[src/rtl/lemming_pkg.sv]
// Shared constants, widths and encodings for the lemming terrain model.
package lemming_pkg;

    localparam int WIDTH      = 16;
    localparam int DEPTH      = 7;
    localparam int DIG_CYCLES = 4;
    localparam int START_POS  = 8;

    localparam int POS_W = $clog2(WIDTH);
    localparam int LVL_W = $clog2(DEPTH + 1);

    // Walker FSM state encoding, shared by the walker and the world model.
    typedef enum logic [2:0] {
        WS_WALK_L = 3'd0,
        WS_WALK_R = 3'd1,
        WS_FALL_L = 3'd2,
        WS_FALL_R = 3'd3,
        WS_DIG_L  = 3'd4,
        WS_DIG_R  = 3'd5,
        WS_SPLAT  = 3'd6
    } walker_state_e;

    // The single walker request acted upon in a cycle.
    typedef enum logic [2:0] {
        ACT_IDLE  = 3'd0,
        ACT_FALL  = 3'd1,
        ACT_DIG   = 3'd2,
        ACT_LEFT  = 3'd3,
        ACT_RIGHT = 3'd4
    } action_e;

    // Resolve simultaneous walker outputs: aaah > digging > walk_left > walk_right.
    function automatic action_e pick_action(input logic aaah, input logic digging,
                                            input logic walk_left, input logic walk_right);
        action_e act;
        if (aaah) begin
            act = ACT_FALL;
        end else if (digging) begin
            act = ACT_DIG;
        end else if (walk_left) begin
            act = ACT_LEFT;
        end else if (walk_right) begin
            act = ACT_RIGHT;
        end else begin
            act = ACT_IDLE;
        end
        return act;
    endfunction

endpackage

[src/rtl/lemming_terrain.sv]
// Per-column surface depth storage with config writes, dig increments and
// read ports for the lemming's column and its two neighbours.
module lemming_terrain import lemming_pkg::*; #(
    parameter int WIDTH = lemming_pkg::WIDTH,
    parameter int DEPTH = lemming_pkg::DEPTH,
    parameter int POS_W = $clog2(WIDTH),
    parameter int LVL_W = $clog2(DEPTH + 1)
) (
    input  logic             clk,
    input  logic             areset_n,
    input  logic             cfg_we_i,
    input  logic [POS_W-1:0] cfg_col_i,
    input  logic [LVL_W-1:0] cfg_depth_i,
    input  logic             dig_inc_i,
    input  logic [POS_W-1:0] pos_i,
    input  logic [LVL_W-1:0] lvl_i,
    output logic [LVL_W-1:0] surf_here_o,
    output logic [LVL_W-1:0] surf_left_o,
    output logic [LVL_W-1:0] surf_right_o
);

    localparam logic [LVL_W-1:0] DEPTH_MAX = LVL_W'(DEPTH);
    localparam logic [POS_W-1:0] POS_LAST  = POS_W'(WIDTH - 1);

    logic [LVL_W-1:0] surf_q [WIDTH];
    logic [LVL_W-1:0] surf_d [WIDTH];
    logic [LVL_W-1:0] cfg_clamped_s;
    logic             cfg_ok_s;

    // Clamp the requested depth and refuse writes that would bury the lemming.
    always_comb begin
        cfg_clamped_s = (cfg_depth_i > DEPTH_MAX) ? DEPTH_MAX : cfg_depth_i;
        cfg_ok_s      = cfg_we_i && !((cfg_col_i == pos_i) && (cfg_clamped_s < lvl_i));
    end

    // Next surface per column: an accepted config write beats a dig increment.
    always_comb begin
        for (int c = 0; c < WIDTH; c++) begin
            surf_d[c] = surf_q[c];
            if (cfg_ok_s && (cfg_col_i == POS_W'(c))) begin
                surf_d[c] = cfg_clamped_s;
            end else if (dig_inc_i && (pos_i == POS_W'(c)) && (surf_q[c] != DEPTH_MAX)) begin
                surf_d[c] = surf_q[c] + 1'b1;
            end else begin
                surf_d[c] = surf_q[c];
            end
        end
    end

    // Surface register array; reset flattens the terrain.
    always_ff @(posedge clk or negedge areset_n) begin
        if (!areset_n) begin
            for (int c = 0; c < WIDTH; c++) begin
                surf_q[c] <= '0;
            end
        end else begin
            for (int c = 0; c < WIDTH; c++) begin
                surf_q[c] <= surf_d[c];
            end
        end
    end

    // Read ports; out-of-range neighbours read 0 and are masked by the caller.
    always_comb begin
        surf_here_o  = surf_q[pos_i];
        surf_left_o  = (pos_i == '0)      ? '0 : surf_q[pos_i - 1'b1];
        surf_right_o = (pos_i == POS_LAST) ? '0 : surf_q[pos_i + 1'b1];
    end

endmodule

[src/rtl/lemming_world.sv]
// Environment model for the lemming walker: tracks column, level and dig
// progress, and reports ground and wall contact back to the walker.
module lemming_world import lemming_pkg::*; #(
    parameter int WIDTH      = lemming_pkg::WIDTH,
    parameter int DEPTH      = lemming_pkg::DEPTH,
    parameter int DIG_CYCLES = lemming_pkg::DIG_CYCLES,
    parameter int START_POS  = lemming_pkg::START_POS,
    parameter int POS_W      = $clog2(WIDTH),
    parameter int LVL_W      = $clog2(DEPTH + 1)
) (
    input  logic             clk,
    input  logic             areset_n,
    input  logic             walk_left,
    input  logic             walk_right,
    input  logic             aaah,
    input  logic             digging,
    input  logic             cfg_we,
    input  logic [POS_W-1:0] cfg_col,
    input  logic [LVL_W-1:0] cfg_depth,
    output logic             bump_left,
    output logic             bump_right,
    output logic             ground,
    output logic [POS_W-1:0] pos,
    output logic [LVL_W-1:0] lvl
);

    localparam int               DIG_W     = (DIG_CYCLES > 1) ? $clog2(DIG_CYCLES) : 1;
    localparam logic [DIG_W-1:0] DIG_LAST  = DIG_W'(DIG_CYCLES - 1);
    localparam logic [POS_W-1:0] POS_LAST  = POS_W'(WIDTH - 1);
    localparam logic [POS_W-1:0] POS_RESET = POS_W'(START_POS);

    logic [POS_W-1:0] pos_q, pos_d;
    logic [LVL_W-1:0] lvl_q, lvl_d;
    logic [DIG_W-1:0] dig_q, dig_d;
    logic             dig_inc_s;
    logic             ground_s;
    logic             blocked_left_s;
    logic             blocked_right_s;
    logic [LVL_W-1:0] surf_here_s, surf_left_s, surf_right_s;
    action_e          act_s;

    lemming_terrain #(
        .WIDTH (WIDTH),
        .DEPTH (DEPTH),
        .POS_W (POS_W),
        .LVL_W (LVL_W)
    ) u_terrain (
        .clk          (clk),
        .areset_n     (areset_n),
        .cfg_we_i     (cfg_we),
        .cfg_col_i    (cfg_col),
        .cfg_depth_i  (cfg_depth),
        .dig_inc_i    (dig_inc_s),
        .pos_i        (pos_q),
        .lvl_i        (lvl_q),
        .surf_here_o  (surf_here_s),
        .surf_left_o  (surf_left_s),
        .surf_right_o (surf_right_s)
    );

    // Contact decode from registered position and terrain.
    always_comb begin
        ground_s        = (surf_here_s == lvl_q);
        blocked_left_s  = (pos_q == '0)      || (surf_left_s  < lvl_q);
        blocked_right_s = (pos_q == POS_LAST) || (surf_right_s < lvl_q);
        act_s           = pick_action(aaah, digging, walk_left, walk_right);
    end

    // Movement, fall and dig progress for the winning walker request.
    always_comb begin
        pos_d     = pos_q;
        lvl_d     = lvl_q;
        dig_d     = '0;
        dig_inc_s = 1'b0;
        case (act_s)
            ACT_FALL: begin
                if (!ground_s) begin
                    lvl_d = lvl_q + 1'b1;
                end else begin
                    lvl_d = lvl_q;
                end
            end
            ACT_DIG: begin
                if (ground_s && (dig_q == DIG_LAST)) begin
                    dig_d     = '0;
                    dig_inc_s = 1'b1;
                end else if (ground_s) begin
                    dig_d     = dig_q + 1'b1;
                    dig_inc_s = 1'b0;
                end else begin
                    dig_d     = '0;
                    dig_inc_s = 1'b0;
                end
            end
            ACT_LEFT: begin
                if (ground_s && !blocked_left_s) begin
                    pos_d = pos_q - 1'b1;
                end else begin
                    pos_d = pos_q;
                end
            end
            ACT_RIGHT: begin
                if (ground_s && !blocked_right_s) begin
                    pos_d = pos_q + 1'b1;
                end else begin
                    pos_d = pos_q;
                end
            end
            default: begin
                pos_d = pos_q;
            end
        endcase
    end

    // Lemming state registers; reset drops it back at the start column on top.
    always_ff @(posedge clk or negedge areset_n) begin
        if (!areset_n) begin
            pos_q <= POS_RESET;
            lvl_q <= '0;
            dig_q <= '0;
        end else begin
            pos_q <= pos_d;
            lvl_q <= lvl_d;
            dig_q <= dig_d;
        end
    end

    assign ground     = ground_s;
    assign bump_left  = walk_left  & blocked_left_s;
    assign bump_right = walk_right & blocked_right_s;
    assign pos        = pos_q;
    assign lvl        = lvl_q;

endmodule

[config.mk]
export PLATFORM = asap7
export DESIGN_NAME = lemming_world
export DESIGN_NICKNAME = d
export VERILOG_FILES = /design/src/rtl/lemming_pkg.sv /design/src/rtl/lemming_terrain.sv /design/src/rtl/lemming_world.sv
export SDC_FILE = /design/constraint.sdc
export NUM_CORES = 1
export LEC_CHECK = 0
export BUFFER_PORTS_ARGS = -buffer_cell BUFx2_ASAP7_75t_R
export CAP_MARGIN = 0
export CORE_MARGIN = 1
export CORE_UTILIZATION = 25
export CORNER = TC
export DETAILED_ROUTE_END_ITERATION = 7
export PLACE_DENSITY = 0.4
export SYNTH_ARGS = -nofsm -noshare
export SYNTH_HDL_FRONTEND = slang
export SYNTH_SLANG_ARGS = --single-unit
[constraint.sdc]
# times in ps, capacitances in fF
create_clock -name clk -period 373 [get_ports clk]
set_input_delay 37.3 -clock clk [delete_from_list [all_inputs] [get_ports clk]]
set_output_delay 37.3 -clock clk [all_outputs]
set_load 0.5 [all_outputs]
==> summary.txt <==
Cells and area
  • Ant. Diodes: 0
  • Commonest non-fill, non-tap cell in the layout: BUFx3
  • Layout cell share with drive strength beyond 1: 0.465
  • Post-layout util: 0.327
  • Nets: 948
  • Fill count: 1757
  • Area of the multi-input gates: about 58 um2
  • Most frequent cells in the layout: BUFx3, OA211x2, NAND2x1
  • Final cell count without fillers: 1075
  • FF+latch area: roughly 22 um2
  • Area growth syn-to-layout: 29.0%
  • Post-route cell area: 111 um2

Detailed routing
  • Initial DRT Pass Iterations: 4
  • Drc violations: 0
  • Iter 0 DRT Violations: 200
  • M2 wire length: 1320 um
  • M4 WL: 227 um
  • Drt total wl: 2970 um
  • Antenna-violating nets left: 0
  • WL M3: 1390 um
  • Drt via density: 7.39
  • Routed WL per cell: 2.76 um
  • Via count: approximately 8000

Logic synthesis
  • Dominant cell type by area after synthesis: DFFASRHQNx1
  • Distinct cells, synth: 43
  • Mapped Area: ~86 um2
  • Synth Instances: 700
  • Flops & latches, synth: 57
  • Post-synth top area share: 0.251
  • Ys async rst share: 1.00
  • Largest cells by area after synthesis: DFFASRHQNx1, OA211x2, AND3x1
  • Yosys warns: 1
  • Sequential area share after synthesis: 0.251
  • Synth Flop Type: DFFASRHQNx1
  • Post-synthesis average cell area: ~0.12 um2

Worst setup path
  • Crit Path Max Fanout: 7
  • Critical path arrival: 533 ps
  • Crit path max-delay family: simple AND/OR/NAND/NOR gates
  • Worst path max stage delay: 69 ps
  • Element type at the critical path end: flip-flop
  • Required @ worst endpoint: 422 ps
  • Crit-path cells: BUFx3 -> BUFx6f -> BUFx6f -> NAND2x1 -> OA211x2 -> AO21x1 -> OR4x1 -> NAND3x1 -> AND5x2 -> BUFx6f -> AND2x6 -> AND5x1 -> OA22x2
  • CP Buf/Inv Count: 4
  • CP Class: reg2reg
  • Worst Setup Start Kind: flip-flop
  • Crit-path slowest cell: DFFASRHQNx1
  • Most used cell along the critical path: BUFx6f

Power
  • Worst vdd ir: approximately 0.0038 V
  • PwrDens: ~17000 nW/um2
  • Static Leak: around 98 nW
  • Final Total Pwr: around 1.8 mW

Placement
  • Pre-CTS setup slack: -73.8 ps
  • Dpl hpwl: between 2000 and 2500 um
  • RePlAce Congestion: 0.599
  • Dpl cells: 1035
  • PortBufs: 23
  • Cell Area, Placed: 106 um2

Clocking
  • H-tree levels: 3
  • # clock sinks: 57
  • CTS Root Cell: BUFx4
  • CTS tree: built
  • Clk slew on worst S/H paths: around 21 ps
  • Skew-Pair Late Insertion Delay: 65 ps
  • Bufs on Longest Clock Path: 2
  • CTS buffer count: 9

Floorplanning
  • Effective utilization at floorplan: 0.253
  • Core Region: around 340 um2
  • Io pins: 24
  • Die H: 20.6 um
  • Die Wd: between 20 and 25 um
  • Die Footprint: roughly 420 um2
  • # rows: 68

Status
  • Failing checks: setup timing
  • Status: finished, violations left

GRT
  • Largest net degree at the start of global routing: 35
  • Number of global-route vias before repair: between 6000 and 7000
  • GRT overflow: 0
  • First-pass GRT wire length: 4210 um
  • All-Layer GR Usage: 0.0832

STA
  • WHS: 10.4 ps
  • Fmax: about 2.1 GHz
  • Final TNS setup: -5626 ps
  • Period minus WS final: 484 ps
  • Final Skew: around 4.6 ps
  • Worst slew pin tran: 191 ps
  • RSZ-0062 raised after global routing: yes
  • Post-route clock period utilization: 1.30
  • Max-slew violations: 0
  • Slew headroom: 0.402
  • Fin worst setup slack: -111 ps
  • Final hold violations: 0
  • Final setup vio count: 60

Min path
  • Type of the most critical hold path: in2async

Job
  • Max-cap violations: 0
worst register-to-register path, stage delays in order, from the launching register on:
cell         delay (ps)
DFFASRHQNx1          69
BUFx3                26
BUFx6f               23
BUFx6f               24
NAND2x1               8
OA211x2              37
AO21x1               32
OR4x1                45
NAND3x1              20
AND5x2               61
BUFx6f               31
AND2x6               28
AND5x1               44
OA22x2               23
flip-flops by register name, indices dropped and copies added (netlist names):
register and cells:
lvl 3, dig_q 2, pos 4, u_terrain.surf_q 48
area by class of cell:
cell class,instances,area share
inverter,59,0.0238
clock buffer,16,0.0129
timing repair buffer,220,0.192
multi-input combinational,530,0.519
tap,136,0.0357
sequential,57,0.195
tie,57,0.0225
Yosys cell counts, drive strengths merged (8+ instances only):
cell type  instances
OAI21              8
OA22               8
NAND2             65
AOI21             14
AO21              57
AND5               9
AND2              40
AND4              19
OA21              18
NOR2              22
DFFASRHQN         57
XNOR2             33
INV               59
OR3               41
AND3              65
OA211             70
BUF               54
OR4               17
report_power, final:
part	internal [mW]	switching, mW
Combinational	0.779	0.650
Sequential	0.233	0.0436
Clock	0.0614	0.0704
Total	1.07	0.764
final timing paths:
check                              startpoint                          endpoint  slack [ps]  depth (start not counted)
hold reg to reg            dig_q[0]$_DFF_PN0_                dig_q[0]$_DFF_PN0_          73                          1
setup reg to reg           pos[0]$_DFFE_PN0P_  u_terrain.surf_q[17]$_DFFE_PN0P_        -111                         13
hold / removal                       areset_n   u_terrain.surf_q[9]$_DFFE_PN0P_          10                          2
max in group asynchronous            areset_n  u_terrain.surf_q[47]$_DFFE_PN0P_         259                          3
min in group clk                      digging                dig_q[1]$_DFF_PN0_          16                          3
setup / recovery           pos[0]$_DFFE_PN0P_  u_terrain.surf_q[17]$_DFFE_PN0P_        -111                         13
routing by layer:
layer | GRT usage | up-vias | part of all wire
M1 | - | 2927 | -
M2 | 0.212 | 4590 | 0.44
M3 | 0.161 | 393 | 0.47
M4 | 0.0180 | 29 | 0.076
M5 | 0.0137 | 0 | 0.011
M6 | 0 | 0 | 0
M7 | 0 | - | 0
repair_timing:
action	in CTS	in global routing
gates cloned	6	1
hold buffers	1	0
endpoints found under the hold margin	3	0
pin swaps	6	5
setup buffers	8	9
resized for setup	21	17
endpoints found under the setup margin	60	60
cells by family after synthesis:
| logic type | synth area share |
|---|---|
| XOR/XNOR | 0.0645 |
| buffers and inverters | 0.0906 |
| AND/OR/NAND/NOR | 0.314 |
| other | 0.000508 |
| flip-flops | 0.251 |
| AO/OA/AOI/OAI | 0.279 |
No activity file was read; power rests on OpenSTA's default activity.
